Note: the PDK is modified. The flow below ran on IHP SG13G2 with a modified .lib file, in which the cells' delays, pin capacitances and power were randomly rescaled. The results are therefore not those of the original IHP SG13G2. The other PDK files (.lef, .gds, wire RC) are unchanged.

[config.mk]
export PLATFORM = ihp-sg13g2
export DESIGN_NAME = agent_req_buffer
export DESIGN_NICKNAME = d
export VERILOG_FILES = /design/src/rtl/arb_pkg.sv /design/src/rtl/agent_req_slot.sv /design/src/rtl/agent_req_buffer.sv
export SDC_FILE = /design/constraint.sdc
export NUM_CORES = 1
export LEC_CHECK = 0
export BUFFER_PORTS_ARGS = -buffer_cell sg13g2_buf_2
export CORE_AREA = 20 20 83 86
export DETAILED_ROUTE_END_ITERATION = 8
export DIE_AREA = 0 0 103 106
export GPL_ROUTABILITY_DRIVEN = 0
export LIB_FILES = /design/modified/sg13g2_stdcell_typ_1p20V_25C.lib
export REMOVE_ABC_BUFFERS = 1
export SLEW_MARGIN = 15
export SYNTH_ARGS = -nofsm -noshare
export SYNTH_HDL_FRONTEND = slang
export SYNTH_SLANG_ARGS = --single-unit
[constraint.sdc]
create_clock -name clk -period 1.2 [get_ports clk]
set_input_delay 0.12 -clock clk [delete_from_list [all_inputs] [get_ports clk]]
set_output_delay 0.12 -clock clk [all_outputs]
set_load 0.02 [all_outputs]
[src/rtl/arb_pkg.sv]
// Shared definitions for the request buffer that feeds the 2-agent arbiter.
package arb_pkg;

   localparam int NUM_AGENTS          = 2;
   localparam int PEND_W_DEF          = 3;
   localparam int SERVICE_CYCLES_DEF  = 4;
   localparam int PEND_MAX            = (2 ** PEND_W_DEF) - 1;

   // Per-agent condition, decoded from the pending and service counters
   typedef enum logic [1:0] {
      SLOT_IDLE  = 2'd0,   // nothing pending
      SLOT_WAIT  = 2'd1,   // pending, no granted edges yet in this transaction
      SLOT_SERVE = 2'd2    // part-way through a transaction's granted edges
   } slot_state_e;

   // Width of a service counter that must reach SERVICE_CYCLES; never below 1
   function automatic int svc_width(input int service_cycles);
      int w;
      w = $clog2(service_cycles + 1);
      return (w < 1) ? 1 : w;
   endfunction

endpackage

[src/rtl/agent_req_slot.sv]
// One agent's request slot: pending counter, service counter, done pulse and
// sticky overflow flag. Request level to the arbiter is decoded from pend.
module agent_req_slot
   import arb_pkg::*;
#(
   parameter int PEND_W         = PEND_W_DEF,
   parameter int SERVICE_CYCLES = SERVICE_CYCLES_DEF
) (
   input  logic              clk,
   input  logic              rst,
   input  logic              req_i,
   input  logic              grant_i,
   output logic              req_lvl_o,
   output logic              done_o,
   output logic [PEND_W-1:0] pend_o,
   output logic              overflow_o
);

   localparam int                 SVC_W     = svc_width(SERVICE_CYCLES);
   localparam logic [PEND_W-1:0]  P_MAX     = {PEND_W{1'b1}};
   localparam logic [SVC_W-1:0]   SVC_LAST  = SVC_W'(SERVICE_CYCLES - 1);

   logic [PEND_W-1:0] pend_q, pend_d;
   logic [SVC_W-1:0]  svc_q,  svc_d;
   logic              done_q, done_d;
   logic              ovf_q,  ovf_d;
   slot_state_e       state;
   logic              complete;

   // Decode the slot condition from the counters
   always_comb begin
      state = SLOT_IDLE;
      if (svc_q != '0)
         state = SLOT_SERVE;
      else if (pend_q != '0)
         state = SLOT_WAIT;
   end

   // A granted edge finishes the transaction when the service count is at its last step
   assign complete = grant_i && (state != SLOT_IDLE) && (svc_q == SVC_LAST);

   // Next-state for service counter, pending counter, done pulse and overflow
   always_comb begin
      pend_d = pend_q;
      svc_d  = svc_q;
      done_d = 1'b0;
      ovf_d  = ovf_q;

      // Service: any non-granted edge aborts a partial transaction; grants with
      // nothing pending are ignored
      if (grant_i && (state != SLOT_IDLE)) begin
         if (complete) begin
            svc_d  = '0;
            done_d = 1'b1;
         end else begin
            svc_d = svc_q + 1'b1;
         end
      end else begin
         svc_d = '0;
      end

      // Pending: a same-edge enqueue and completion cancel out, which also lets a
      // full counter accept a request on its completing edge
      unique case ({req_i, complete})
         2'b10: begin
            if (pend_q == P_MAX)
               ovf_d = 1'b1;
            else
               pend_d = pend_q + 1'b1;
         end
         2'b01:   pend_d = pend_q - 1'b1;
         default: pend_d = pend_q;
      endcase
   end

   // Slot registers; reset wins over everything, including a transaction in service
   always_ff @(posedge clk) begin
      if (rst) begin
         pend_q <= '0;
         svc_q  <= '0;
         done_q <= 1'b0;
         ovf_q  <= 1'b0;
      end else begin
         pend_q <= pend_d;
         svc_q  <= svc_d;
         done_q <= done_d;
         ovf_q  <= ovf_d;
      end
   end

   // Request level follows the registered count, so it drops with the last done pulse
   assign req_lvl_o  = (pend_q != '0);
   assign done_o     = done_q;
   assign pend_o     = pend_q;
   assign overflow_o = ovf_q;

endmodule

[src/rtl/agent_req_buffer.sv]
// Request buffer in front of the 2-agent arbiter: one independent slot per
// agent, wired to the arbiter-facing request and grant vectors.
module agent_req_buffer
   import arb_pkg::*;
#(
   parameter int PEND_W         = PEND_W_DEF,
   parameter int SERVICE_CYCLES = SERVICE_CYCLES_DEF
) (
   input  logic                  clk,
   input  logic                  rst,
   input  logic [NUM_AGENTS-1:0] req_in,
   input  logic [NUM_AGENTS-1:0] g,
   output logic [NUM_AGENTS-1:0] r,
   output logic [NUM_AGENTS-1:0] done,
   output logic [PEND_W-1:0]     pend0,
   output logic [PEND_W-1:0]     pend1,
   output logic [NUM_AGENTS-1:0] overflow
);

   logic [PEND_W-1:0] pend_w [NUM_AGENTS];

   for (genvar i = 0; i < NUM_AGENTS; i++) begin : g_slot
      agent_req_slot #(
         .PEND_W         (PEND_W),
         .SERVICE_CYCLES (SERVICE_CYCLES)
      ) u_slot (
         .clk        (clk),
         .rst        (rst),
         .req_i      (req_in[i]),
         .grant_i    (g[i]),
         .req_lvl_o  (r[i]),
         .done_o     (done[i]),
         .pend_o     (pend_w[i]),
         .overflow_o (overflow[i])
      );
   end

   assign pend0 = pend_w[0];
   assign pend1 = pend_w[1];

endmodule

[ihp-sg13g2_excerpts/config.mk]
# From ihp-sg13g2/config.mk (excerpt)
# A value set with ?= is a default, which the design's own settings replace.
export DONT_USE_CELLS += \
sg13g2_lgcp_1 \
sg13g2_sighold \
sg13g2_slgcp_1 \
sg13g2_dfrbp_2
export IO_PLACER_V ?= Metal2
export IO_PLACER_H ?= Metal3
export CORE_MARGIN ?= 17.5
export PLACE_DENSITY ?= 0.65
export MIN_ROUTING_LAYER    ?= Metal2
export MAX_ROUTING_LAYER    ?= Metal5
[ihp-sg13g2_excerpts/tech.lef]
# From ihp-sg13g2/lef/sg13g2_tech.lef (excerpt)
LAYER Metal2
  TYPE ROUTING ;
  DIRECTION VERTICAL ;
  PITCH 0.48 ;
  WIDTH 0.20 ;
END Metal2
LAYER Metal3
  TYPE ROUTING ;
  DIRECTION HORIZONTAL ;
  PITCH 0.42 ;
  WIDTH 0.20 ;
END Metal3
LAYER Metal4
  TYPE ROUTING ;
  DIRECTION VERTICAL ;
  PITCH 0.48 ;
  WIDTH 0.20 ;
END Metal4
LAYER Metal5
  TYPE ROUTING ;
  DIRECTION HORIZONTAL ;
  PITCH 0.42 ;
  WIDTH 0.20 ;
END Metal5
# From ihp-sg13g2/lef/sg13g2_stdcell.lef (excerpt)
SITE CoreSite
  CLASS CORE ;
  SIZE 0.48 BY 3.78 ;
END CoreSite
[ihp-sg13g2_excerpts/setRC.tcl]
# From ihp-sg13g2/setRC.tcl (excerpt)
# kohm/um and pF/um, for estimates until the routed wires are extracted.
set_layer_rc -layer Metal2 -resistance 2.53519E-03 -capacitance 1.69121E-04
set_layer_rc -layer Metal3 -resistance 1.54329E-03 -capacitance 1.82832E-04
set_layer_rc -layer Metal4 -resistance 6.31424E-04 -capacitance 1.66454E-04
set_layer_rc -layer Metal5 -resistance 6.84051E-04 -capacitance 8.57431E-05
set_wire_rc -signal -resistance 2.07259E-03 -capacitance 1.73072E-04
set_wire_rc -clock -resistance 2.48603E-03 -capacitance 1.44812E-04
[ihp-sg13g2_excerpts/modified/cells.lib]
/* modified .lib (not the original values) */
/* An excerpt, not the whole library; the values are the modified ones that the flow read. It holds,
   for a selection of cell families, the type with the most instances after synthesis of run 1. Some
   cells of the worst setup path after synthesis of run 1 are included. Delay tables are given for
   some arcs of that path, cut to the rows and columns near its slews and loads. Of an arc's
   conditions, only those that set its delay on the path are kept. The other tables are samples, cut
   to their first index points. Everything else is left out. */
/* /design/modified/sg13g2_stdcell_typ_1p20V_25C.lib (modified) */
library (sg13g2_stdcell_typ_1p20V_25C) {
  delay_model : table_lookup;
  capacitive_load_unit (1,pf);
  leakage_power_unit : "1pW";
  time_unit : "1ns";
  voltage_unit : "1V";
  input_threshold_pct_fall : 50;
  input_threshold_pct_rise : 50;
  nom_voltage : 1.2;
  output_threshold_pct_fall : 50;
  output_threshold_pct_rise : 50;
  slew_lower_threshold_pct_fall : 20;
  slew_lower_threshold_pct_rise : 20;
  slew_upper_threshold_pct_fall : 80;
  slew_upper_threshold_pct_rise : 80;
  power_lut_template (POWER_7x7ds1) {
    variable_1 : input_transition_time;
    variable_2 : total_output_net_capacitance;
  }
  lu_table_template (TIMING_DELAY_7x7ds1) {
    variable_1 : input_net_transition;
    variable_2 : total_output_net_capacitance;
  }
  power_lut_template (passive_POWER_7x1ds1) {
    variable_1 : input_transition_time;
  }
  cell (sg13g2_a21oi_1) {
    area : 9.072;
    cell_leakage_power : 61.8176;
    pin (Y) {
      direction : "output";
      function : "!((A1*A2)+B1)";
      timing () {
        related_pin : "A2";
        timing_sense : negative_unate;
        timing_type : combinational;
        cell_fall (TIMING_DELAY_7x7ds1) {
          index_1 ("0.0186, 0.0966");
          index_2 ("0.001, 0.0234, 0.039");
          values ( \
            "0.0266731, 0.0843282, 0.123374", \
            "0.0442404, 0.107106, 0.146476" \
          );
        }
      }
      internal_power () {
        related_pin : "B1";
        rise_power (POWER_7x7ds1) {
          index_1 ("0.0186, 0.0966, 0.174");
          index_2 ("0.001, 0.0234");
          values ( \
            "0.00310874, 0.003729", \
            "0.00302634, 0.00338401", \
            "0.00323981, 0.0032779" \
          );
        }
      }
    }
    pin (A1) {
      direction : "input";
      capacitance : 0.0039181;
      rise_capacitance : 0.0038817;
      fall_capacitance : 0.0039545;
    }
    pin (A2) {
      direction : "input";
      capacitance : 0.00396434;
      rise_capacitance : 0.00402457;
      fall_capacitance : 0.00390411;
    }
    pin (B1) {
      direction : "input";
      capacitance : 0.00374178;
      rise_capacitance : 0.00383344;
      fall_capacitance : 0.00365013;
    }
  }
  cell (sg13g2_a22oi_1) {
    area : 10.8486;
    pin (Y) {
      direction : "output";
      function : "!((A1*A2)+(B1*B2))";
      timing () {
        related_pin : "B1";
        timing_sense : negative_unate;
        timing_type : combinational;
        when : "(A1 * !A2)";
        cell_rise (TIMING_DELAY_7x7ds1) {
          index_1 ("0.0186, 0.0966");
          index_2 ("0.001, 0.0234, 0.039");
          values ( \
            "0.0347774, 0.115464, 0.170486", \
            "0.0534321, 0.137388, 0.192581" \
          );
        }
      }
    }
    pin (A1) {
      direction : "input";
      capacitance : 0.00403469;
      rise_capacitance : 0.00400474;
      fall_capacitance : 0.00406465;
    }
    pin (A2) {
      direction : "input";
      capacitance : 0.0040244;
      rise_capacitance : 0.00409118;
      fall_capacitance : 0.00395763;
    }
    pin (B1) {
      direction : "input";
      capacitance : 0.00394923;
      rise_capacitance : 0.00412757;
      fall_capacitance : 0.00377091;
    }
    pin (B2) {
      direction : "input";
      capacitance : 0.00392001;
      rise_capacitance : 0.00400243;
      fall_capacitance : 0.0038376;
    }
  }
  cell (sg13g2_and2_1) {
    area : 9.072;
    cell_leakage_power : 119.721;
    pin (X) {
      direction : "output";
      function : "(A*B)";
      timing () {
        related_pin : "A";
        timing_sense : positive_unate;
        timing_type : combinational;
        cell_rise (TIMING_DELAY_7x7ds1) {
          index_1 ("0.0186, 0.0966, 0.174");
          index_2 ("0.001, 0.0234, 0.039");
          values ( \
            "0.0563529, 0.11482, 0.151967", \
            "0.0837141, 0.143008, 0.180091", \
            "0.101669, 0.161666, 0.198941" \
          );
        }
      }
    }
    pin (A) {
      direction : "input";
      capacitance : 0.00330533;
      rise_capacitance : 0.00330768;
      fall_capacitance : 0.00330296;
    }
    pin (B) {
      direction : "input";
      capacitance : 0.00329696;
      rise_capacitance : 0.00336635;
      fall_capacitance : 0.00322756;
    }
  }
  cell (sg13g2_buf_1) {
    area : 7.2576;
    cell_leakage_power : 46.3331;
    pin (X) {
      direction : "output";
      function : "A";
      timing () {
        related_pin : "A";
        timing_sense : positive_unate;
        timing_type : combinational;
        cell_rise (TIMING_DELAY_7x7ds1) {
          index_1 ("0.0186, 0.0966, 0.174");
          index_2 ("0.001, 0.0234, 0.039");
          values ( \
            "0.0377727, 0.0876394, 0.120757", \
            "0.0630605, 0.113413, 0.146585", \
            "0.0788789, 0.129792, 0.162901" \
          );
        }
      }
    }
    pin (A) {
      direction : "input";
      capacitance : 0.0027387;
      rise_capacitance : 0.0027742;
      fall_capacitance : 0.0027032;
    }
  }
  cell (sg13g2_dfrbpq_1) {
    area : 48.9888;
    cell_leakage_power : 301.204;
    pin (Q) {
      direction : "output";
      function : "IQ";
      timing () {
        related_pin : "CLK";
        timing_sense : non_unate;
        timing_type : rising_edge;
        cell_rise (TIMING_DELAY_7x7ds1) {
          index_1 ("0.0186, 0.0966");
          index_2 ("0.001, 0.0234");
          values ( \
            "0.118797, 0.168383", \
            "0.147351, 0.197374" \
          );
        }
      }
    }
    pin (CLK) {
      direction : "input";
      capacitance : 0.00307434;
      rise_capacitance : 0.00329598;
      fall_capacitance : 0.00281577;
      internal_power () {
        rise_power (passive_POWER_7x1ds1) {
          index_1 ("0.0186, 0.0966");
          values ( \
            "0.00983165, 0.00948784" \
          );
        }
      }
    }
    pin (D) {
      direction : "input";
      capacitance : 0.00157578;
      rise_capacitance : 0.00156458;
      fall_capacitance : 0.00158699;
    }
    pin (RESET_B) {
      direction : "input";
      capacitance : 0.00564619;
      rise_capacitance : 0.00565721;
      fall_capacitance : 0.005637;
    }
    ff (IQ,IQN) {
      clear : "RESET_B'";
      clocked_on : "CLK";
      next_state : "D";
    }
  }
  cell (sg13g2_inv_1) {
    area : 5.4432;
    cell_leakage_power : 28.3514;
    pin (Y) {
      direction : "output";
      function : "!(A)";
      timing () {
        related_pin : "A";
        timing_sense : negative_unate;
        timing_type : combinational;
        cell_rise (TIMING_DELAY_7x7ds1) {
          index_1 ("0.0186, 0.0966");
          index_2 ("0.001, 0.0234");
          values ( \
            "0.00987106, 0.0407505", \
            "0.01912, 0.0611419" \
          );
        }
      }
    }
    pin (A) {
      direction : "input";
      capacitance : 0.00306817;
      rise_capacitance : 0.00312354;
      fall_capacitance : 0.00301281;
    }
  }
  cell (sg13g2_nand2_1) {
    area : 7.2576;
    cell_leakage_power : 34.1232;
    pin (Y) {
      direction : "output";
      function : "!(A*B)";
    }
    pin (A) {
      direction : "input";
      capacitance : 0.00253962;
      rise_capacitance : 0.00257632;
      fall_capacitance : 0.00250291;
    }
    pin (B) {
      direction : "input";
      capacitance : 0.00262075;
      rise_capacitance : 0.00272451;
      fall_capacitance : 0.00251698;
    }
  }
  cell (sg13g2_nand3b_1) {
    area : 12.7008;
    pin (Y) {
      direction : "output";
      function : "!(!A_N*B*C)";
      timing () {
        related_pin : "C";
        timing_sense : negative_unate;
        timing_type : combinational;
        cell_fall (TIMING_DELAY_7x7ds1) {
          index_1 ("0.0186, 0.0966");
          index_2 ("0.001, 0.0234");
          values ( \
            "0.0554159, 0.180606", \
            "0.078404, 0.208795" \
          );
        }
      }
    }
    pin (A_N) {
      direction : "input";
      capacitance : 0.00195585;
      rise_capacitance : 0.00198222;
      fall_capacitance : 0.00192948;
    }
    pin (B) {
      direction : "input";
      capacitance : 0.00261632;
      rise_capacitance : 0.00270934;
      fall_capacitance : 0.00252329;
    }
    pin (C) {
      direction : "input";
      capacitance : 0.00263106;
      rise_capacitance : 0.00273781;
      fall_capacitance : 0.00252431;
    }
  }
  cell (sg13g2_nor3_1) {
    area : 9.072;
    cell_leakage_power : 77.0181;
    pin (Y) {
      direction : "output";
      function : "!(A+B+C)";
      timing () {
        related_pin : "A";
        timing_sense : negative_unate;
        timing_type : combinational;
        cell_rise (TIMING_DELAY_7x7ds1) {
          index_1 ("0.0186, 0.0966");
          index_2 ("0.001, 0.0234, 0.039");
          values ( \
            "0.0537366, 0.192921, 0.288499", \
            "0.071638, 0.212089, 0.307966" \
          );
        }
      }
      internal_power () {
        related_pin : "C";
        rise_power (POWER_7x7ds1) {
          index_1 ("0.0186, 0.0966");
          index_2 ("0.001, 0.0234, 0.039");
          values ( \
            "0.00547493, 0.00607717, 0.00606531", \
            "0.00522612, 0.00568176, 0.00570956" \
          );
        }
      }
    }
    pin (A) {
      direction : "input";
      capacitance : 0.00258944;
      rise_capacitance : 0.00255431;
      fall_capacitance : 0.00262457;
    }
    pin (B) {
      direction : "input";
      capacitance : 0.00259914;
      rise_capacitance : 0.00259088;
      fall_capacitance : 0.00260742;
    }
    pin (C) {
      direction : "input";
      capacitance : 0.00249293;
      rise_capacitance : 0.00255951;
      fall_capacitance : 0.00242635;
    }
  }
  cell (sg13g2_o21ai_1) {
    area : 9.072;
    cell_leakage_power : 60.7872;
    pin (Y) {
      direction : "output";
      function : "!((A1+A2)*B1)";
      timing () {
        related_pin : "A1";
        timing_sense : negative_unate;
        timing_type : combinational;
        cell_rise (TIMING_DELAY_7x7ds1) {
          index_1 ("0.0186, 0.0966, 0.174");
          index_2 ("0.001, 0.0234");
          values ( \
            "0.0561469, 0.187847", \
            "0.0800926, 0.215067", \
            "0.0956626, 0.238363" \
          );
        }
      }
    }
    pin (A1) {
      direction : "input";
      capacitance : 0.00350641;
      rise_capacitance : 0.00360275;
      fall_capacitance : 0.00341008;
    }
    pin (A2) {
      direction : "input";
      capacitance : 0.00347422;
      rise_capacitance : 0.00366864;
      fall_capacitance : 0.00327981;
    }
    pin (B1) {
      direction : "input";
      capacitance : 0.00333802;
      rise_capacitance : 0.0034316;
      fall_capacitance : 0.00324443;
    }
  }
  cell (sg13g2_or4_1) {
    area : 14.5152;
    cell_leakage_power : 59.5723;
    pin (X) {
      direction : "output";
      function : "(A+B+C+D)";
    }
    pin (A) {
      direction : "input";
      capacitance : 0.00328657;
      rise_capacitance : 0.0033033;
      fall_capacitance : 0.00326984;
    }
    pin (B) {
      direction : "input";
      capacitance : 0.00317138;
      rise_capacitance : 0.00321596;
      fall_capacitance : 0.00312682;
    }
    pin (C) {
      direction : "input";
      capacitance : 0.00312978;
      rise_capacitance : 0.00319452;
      fall_capacitance : 0.00306504;
    }
    pin (D) {
      direction : "input";
      capacitance : 0.00302551;
      rise_capacitance : 0.00315794;
      fall_capacitance : 0.00289307;
    }
  }
  cell (sg13g2_or4_2) {
    area : 16.3296;
    pin (X) {
      direction : "output";
      function : "(A+B+C+D)";
      timing () {
        related_pin : "D";
        timing_sense : positive_unate;
        timing_type : combinational;
        cell_fall (TIMING_DELAY_7x7ds1) {
          index_1 ("0.0966, 0.174");
          index_2 ("0.001, 0.0468");
          values ( \
            "0.148896, 0.222485", \
            "0.167637, 0.241455" \
          );
        }
      }
    }
    pin (A) {
      direction : "input";
      capacitance : 0.00326126;
      rise_capacitance : 0.00327482;
      fall_capacitance : 0.00324768;
    }
    pin (B) {
      direction : "input";
      capacitance : 0.00316882;
      rise_capacitance : 0.00320959;
      fall_capacitance : 0.00312804;
    }
    pin (C) {
      direction : "input";
      capacitance : 0.00312865;
      rise_capacitance : 0.00319052;
      fall_capacitance : 0.00306677;
    }
    pin (D) {
      direction : "input";
      capacitance : 0.00302014;
      rise_capacitance : 0.00315365;
      fall_capacitance : 0.00288663;
    }
  }
  cell (sg13g2_tiehi) {
    area : 7.2576;
    cell_leakage_power : 49.3562;
    pin (L_HI) {
      direction : "output";
      function : "1";
    }
  }
  cell (sg13g2_xnor2_1) {
    area : 14.5152;
    cell_leakage_power : 87.6452;
    pin (Y) {
      direction : "output";
      function : "!(A^B)";
      timing () {
        related_pin : "A";
        timing_sense : non_unate;
        timing_type : combinational;
        cell_rise (TIMING_DELAY_7x7ds1) {
          index_1 ("0.0186, 0.0966");
          index_2 ("0.001, 0.0234");
          values ( \
            "0.0331816, 0.113713", \
            "0.0499821, 0.133336" \
          );
        }
      }
    }
    pin (A) {
      direction : "input";
      capacitance : 0.0047223;
      rise_capacitance : 0.00475018;
      fall_capacitance : 0.00469442;
    }
    pin (B) {
      direction : "input";
      capacitance : 0.00427418;
      rise_capacitance : 0.00429207;
      fall_capacitance : 0.00425629;
    }
  }
}
(results with the modified .lib)
# Use of the excerpt's cells after synthesis of run 1
[synth_cell_usage]
columns = ["cell_type", "n", "area_um2"]
rows = [
  ["dfrbpq_1", 16, 783.8],
  ["inv_1", 11, 59.9],
  ["a21oi_1", 10, 90.7],
  ["nor3_1", 10, 90.7],
  ["buf_1", 7, 50.8],
  ["nand2_1", 6, 43.5],
  ["or4_1", 2, 29.0],
  ["xnor2_1", 2, 29.0],
  ["a22oi_1", 2, 21.7],
  ["and2_1", 2, 18.1],
  ["o21ai_1", 2, 18.1],
  ["or4_2", 1, 16.3],
  ["nand3b_1", 1, 12.7],
  ["tiehi", 1, 7.3],
  ["other types (11)", 26, 274.0],
  ["all cells", 99, 1545.8],
]

# Cell delays on the worst setup path before layout of run 1
# Ideal clock, no wire load.
[synth_launch]
path_type = "reg-to-reg"
launch_clock_arrival_ns = 0.0000
[synth_arcs]
columns = ["cell_type", "pins", "edges", "in_slew_ns", "load_cap_pF", "arc_delay_ns", "out_arrival_ns"]
rows = [
  ["dfrbpq_1", "CLK to Q", "rise to rise", 0.0000, 0.0134, 0.1393, 0.1393],
  ["nand3b_1", "C to Y", "rise to fall", 0.0491, 0.0123, 0.1288, 0.2680],
  ["or4_2", "D to X", "fall to fall", 0.1182, 0.0038, 0.1586, 0.4266],
  ["a22oi_1", "B1 to Y", "fall to rise", 0.0376, 0.0040, 0.0503, 0.4769],
  ["a21oi_1", "A2 to Y", "rise to fall", 0.0471, 0.0016, 0.0346, 0.5116],
]
[synth_path_end]
t_arrival_ns = 0.5116
t_required_ns = 1.1093
path_slack_ns = 0.5977

(results with the modified .lib)
==> results.toml, run 1 <==
[yosys]
yosys_warnings = 1
ys_seq_area_share_pct = 50.7
synthTopCellsByCount = "16 x dfrbpq_1, 11 x inv_1, 10 x a21oi_1, 10 x nor3_1"
netlist-cell-type-count = 25
synth_area_um2 = 1550
synth_area_leader_cell = "dfrbpq_1"
ys.flop_type = "dfrbpq_1"
syn_area_per_cell_um2 = 15.6
synth_top_area_share_pct = 50.7
synth_area_leaders = "dfrbpq_1 51%, a21oi_1 5.9%, nor3_1 5.9%, inv_1 3.9%, a221oi_1 3.8%"
ys_ff_latch = 16
yosysMostFrequentCell = "dfrbpq_1"
netlist_instances = 99

[place]
dp_cells = 127
hpwlAfterDp_um = 1940
portBuffers = 17

[sta]
fmax_mhz = 1400
slew_violations = 0
fin_crit_sh_pct = 59.6
drv_fanout = 0
fin_skew_ps = 1.72
slew_headroom_pct = 93.9
finalCriticalPeriod_ps = 716
tightest_slew_ps = 153
rsz0062_at_grt = "no"
setup_tns_ps = 0
finalHoldViolations = 0
finalSetupViolations = 0

[clocking]
cts_buffer_depth = 2
cts_tree = "built"
clock_latency_ps = 140
cts_sinks = 16
cts_resized = 0
post-cts-setup-buffers = 0
holdBufCountCts = 0
cts_max_level = 2
ctsRootBufferMaster = "buf_2"
cts_buffers = 5
clk_pin_slew_ps = 40

[power]
leakage_uw = 0.0999
vdd_ir_drop_max_mv = 3.63
power.density_nw_per_um2 = 571

[detailed_routing]
drc = 0
finalWirelength_um = 2510
detail-route-antenna-nets = 0
drtIter0Drc = 31
wirelength_metal2_um = 1380
drtPass1Iterations = 4
wire_per_inst_um = 19.0
dr_wl_metal3_um = 1100
dr_wl_metal4_um = 29
num_vias = 708
routed_via_density = 5.36

[status]
status = "finished, final reports clean"

[final_layout]
instances_no_fill = 132
seqCellArea_um2 = 784
fillCellCount = 244
drive_gt1_share_pct = 18.2
area.growth.synth_to_final_pct = 18.1
antennaDiodeCount = 0
multi_input_area_um2 = 644
nets = 140

[floorplanning]
coreArea_um2 = 3770
die_w_um = 103
io_pins = 18
start_util_pct = 41.0
die-area_um2 = 10900
taps = 0
fp-row-count = 16
dieHeight_um = 106

[critical_path]
cp-end-kind = "output port"
cp_max_fo = 8
worstPathRequired_ps = 1080
cp.arrival_ps = 600
crit_type = "register to output port"
start_kind = "register"

[global_routing]
grt_pass1_vias = 732
grt_use_metal3_pct = 5.27
groute.usage.overall_pct = 3.50
grt_pass1_wl_um = 4070
grt_overflow = 0
antenna_found_initial = 0
grt.busiest_layer = "Metal2"
use_metal4_pct = 0
grt_max_degree = 9
grt_use_metal2_pct = 9.33

[job]
drv_cap = 0

[worst_hold_path]
min_path_type = "input pin to register"
## cell type report
type / instances / share of cell area [%]
sequential: 16 / 42.9
tie: 16 / 6.36
timing repair buffer: 20 / 9.64
inverter: 11 / 3.28
multi-input combinational: 64 / 35.3
clock buffer: 5 / 2.49
## sequential cells by signal, indices dropped and copies added (netlist names)
signal                    count
g_slot.u_slot.svc_q           6
g_slot.u_slot.done_o          2
g_slot.u_slot.pend_o          6
g_slot.u_slot.overflow_o      2
## cell usage in the layout (no fill, tap or decap)
cell type,Yosys,routed
nor3_2,1,1
buf_1,7,3
nand2b_1,1,1
nand3b_1,1,1
or4_2,1,1
nor3_1,10,10
a21oi_1,10,10
nor2b_1,3,3
o21ai_1,2,2
nand4_1,2,2
and2_1,2,2
or3_1,1,1
buf_2,0,22
nand3_1,2,2
nor2_1,7,7
a221oi_1,4,4
a21o_1,2,2
a22oi_1,2,2
nor4_1,2,2
nand2_1,6,6
xnor2_1,2,2
or4_1,2,2
and3_1,1,1
inv_1,11,11
dfrbpq_1,16,16
tiehi,1,16
## kinds of logic after synthesis
group	Yosys count	synth area share [%]
other	1	0.470
buffers and inverters	18	7.16
flip-flops	16	50.7
AND/OR/NAND/NOR	42	25.9
XOR/XNOR	2	1.88
AO/OA/AOI/OAI	20	13.8
## worst paths after layout
path                                                   from                           to  slack (ps)  cells after the start
worst max-delay path             g_slot[0].u_slot.pend_o[0]                         r[0]         480                      4
worst min-delay path                                    rst   g_slot[1].u_slot.pend_o[1]         100                      2
worst max register to register    g_slot[1].u_slot.svc_q[2]   g_slot[1].u_slot.pend_o[0]         540                      4
worst min register to register  g_slot[1].u_slot.overflow_o  g_slot[1].u_slot.overflow_o         200                      2
## worst max-delay path, cell delays in order (launching register included)
cell	delay, ps
dfrbpq_1	140
buf_1	100
nor3_1	120
inv_1	30
buf_2	70
## per-layer routing
layer	part of all wire (%)	vias up
Metal5	0	-
Metal4	1.2	0
Metal3	44	6
Metal2	55	298
Metal1	-	404
## stage by stage
stage / utilization (%) / area, um2 / worst slack, ps / hold slack [ps] / total power, uW
2_1_floorplan: - / 1600 / 598 / 157 / 746
3_3_place_gp: 47.2 / 1780 / 559 / 193 / 796
3_5_place_dp: 47.2 / 1780 / 558 / 194 / 797
4_1_cts: 48.4 / 1830 / 475 / 93.3 / 1050
5_1_grt: 48.4 / 1830 / 431 / 92.2 / 1080
6_report: 48.4 / 1830 / 484 / 95.8 / 1040
## power by group
part           internal, uW  switching [uW]
clock network           131             122
logic                  54.2            61.1
registers               660            13.6
total                   845             196
Power figures use the tool's default switching activity.
==> inputs of run 2 (changes only) <==
Clock period 1.2 ns to 0.8 ns, I/O delays scaled along.
(results with the modified .lib)
==> run 2 against run 1 <==
  * Clock power increased by 50%
  * Cell count unchanged
  * Worst setup slack got worse by 370 ps
  * First-iteration DRC count decreased by 6.5%
  * Clock skew increased by 1.6 ps
  * Core utilization unchanged
  * Register-to-register slack got worse by 420 ps
  * Critical path type is now register to register
==> results.toml, run 2 (synthesis results as in run 1) <==
[status]
status = "finished, final reports clean"

[floorplanning]
start_util_pct = 41.0
die-area_um2 = 10900
taps = 0
fp-row-count = 16
dieHeight_um = 106
io_pins = 18
die_w_um = 103
coreArea_um2 = 3770

[sta]
fin_hold_ws_ps = 52.1
setup_tns_ps = 0
slew_headroom_pct = 93.9
finalSetupViolations = 0
tightest_slew_ps = 154
finalCriticalPeriod_ps = 682
rsz0062_at_grt = "no"
fin_crit_sh_pct = 85.2
fin_skew_ps = 3.35
finalHoldViolations = 0
drv_fanout = 0
fmax_mhz = 1470
slew_violations = 0

[detailed_routing]
drc = 0
detail-route-antenna-nets = 0
top_layer = "Metal4"
routed_via_density = 5.62
drtPass1Iterations = 4
wire_per_inst_um = 19.8
finalWirelength_um = 2610
num_vias = 742
drtIter0Drc = 29
dr_wl_metal4_um = 37
dr_wl_metal3_um = 1170
wirelength_metal2_um = 1410

[place]
portBuffers = 17
place_area_um2 = 1780
hpwlAfterDp_um = 2060

[critical_path]
worstPathRequired_ps = 840
reg2reg_depth = 4
cp-end-kind = "register"
reg2reg_from = "g_slot[1].u_slot.svc_q[1]"
crit_chain = "nand3b_1 -> nor4_1 -> nor2_1 -> a221oi_1"
r2r_end = "g_slot[1].u_slot.pend_o[1]"
cp_max_fo = 4
cp.arrival_ps = 720
cpMaxStageDelayCell = "dfrbpq_1"
crit_buf_inv = 0
start_kind = "register"
critPathMaxStageDelay_ps = 160
ff2ff_setup_slack_ps = 120
crit_type = "register to register"
crit_family = "simple AND/OR/NAND/NOR gates"

[clocking]
holdBufCountCts = 0
clock_latency_ps = 140
cts_resized = 0
cts_sinks = 16
cts_buffers = 5
post-cts-setup-buffers = 0
cts_max_level = 2
cts_buffer_depth = 2
ctsRootBufferMaster = "buf_2"
cts_tree = "built"
clk_pin_slew_ps = 40

[final_layout]
layout.cells.most_common_list = "22 x buf_2, 16 x dfrbpq_1, 16 x tiehi, 11 x inv_1"
nets = 140
drive_gt1_share_pct = 18.2
area.growth.synth_to_final_pct = 18.1
antennaDiodeCount = 0
final_common_cell = "buf_2"
utilization_pct = 48.4
fillCellCount = 229
fin_area_um2 = 1830

[global_routing]
grt_pass1_vias = 732
grt_overflow = 0
groute.usage.overall_pct = 3.81
grt_max_degree = 9
antenna_found_initial = 0
grt_pass1_wl_um = 4350

[job]
drv_cap = 0

[power]
power.density_nw_per_um2 = 857
leakage_uw = 0.102
vdd_ir_drop_max_mv = 3.50
power.total_uw = 1560

[worst_hold_path]
holdPathStages = 2
holdPathEnd = "g_slot[1].u_slot.pend_o[1]"
worstHoldStart = "rst"
min_path_type = "input pin to register"
run 2: cell counts in the layout (fill, tap and decap cells not counted):
Identical to the previous run, type by type.
run 2: cell type report:
cell class                      count  area, um2  share of cell area [%]
Sequential cell                    16        784                    42.9
Tie cell                           16        116                    6.36
Timing Repair Buffer               20        176                    9.64
Inverter                           11       59.9                    3.28
Clock buffer                        5       45.4                    2.49
Multi-Input combinational cell     64        644                    35.3
run 2: through the flow:
step           setup slack [ps]  cells
2_1_floorplan               198    107
3_3_place_gp                158    127
3_5_place_dp                134    127
4_1_cts                     121    132
5_1_grt                    67.7    132
6_report                    118    132
run 2: layer usage:
layer / global-route usage, % / vias up
Metal1: - / 408
Metal2: 9.98 / 326
Metal3: 5.86 / 8
Metal4: 0 / 0
Metal5: 0 / -
run 2: worst max-delay path by stage:
| stage | startpoint | to | depth (start not counted) |
|---|---|---|---|
| 2_1_floorplan | g_slot[1].u_slot.svc_q[1] | g_slot[1].u_slot.pend_o[0] | 4 |
| 3_3_place_gp | g_slot[1].u_slot.svc_q[1] | g_slot[1].u_slot.pend_o[0] | 4 |
| 3_5_place_dp | g_slot[1].u_slot.svc_q[1] | g_slot[1].u_slot.pend_o[1] | 4 |
| 4_1_cts | g_slot[1].u_slot.svc_q[1] | g_slot[1].u_slot.pend_o[1] | 4 |
| 5_1_grt | g_slot[1].u_slot.svc_q[1] | g_slot[1].u_slot.pend_o[1] | 4 |
| 6_report | g_slot[1].u_slot.svc_q[1] | g_slot[1].u_slot.pend_o[1] | 4 |
run 2: power breakdown:
| part | internal, uW | switching [uW] | total, uW |
|---|---|---|---|
| sequential | 990 | 24.1 | 1010 |
| combinational | 81.1 | 88.8 | 170 |
| clock | 196 | 183 | 379 |
| total | 1270 | 296 | 1560 |
run 2: worst reg2reg max path, stage delays in order (launching register included):
cell      delay (ps)
dfrbpq_1         160
nand3b_1         160
nor4_1           140
nor2_1            50
a221oi_1          80
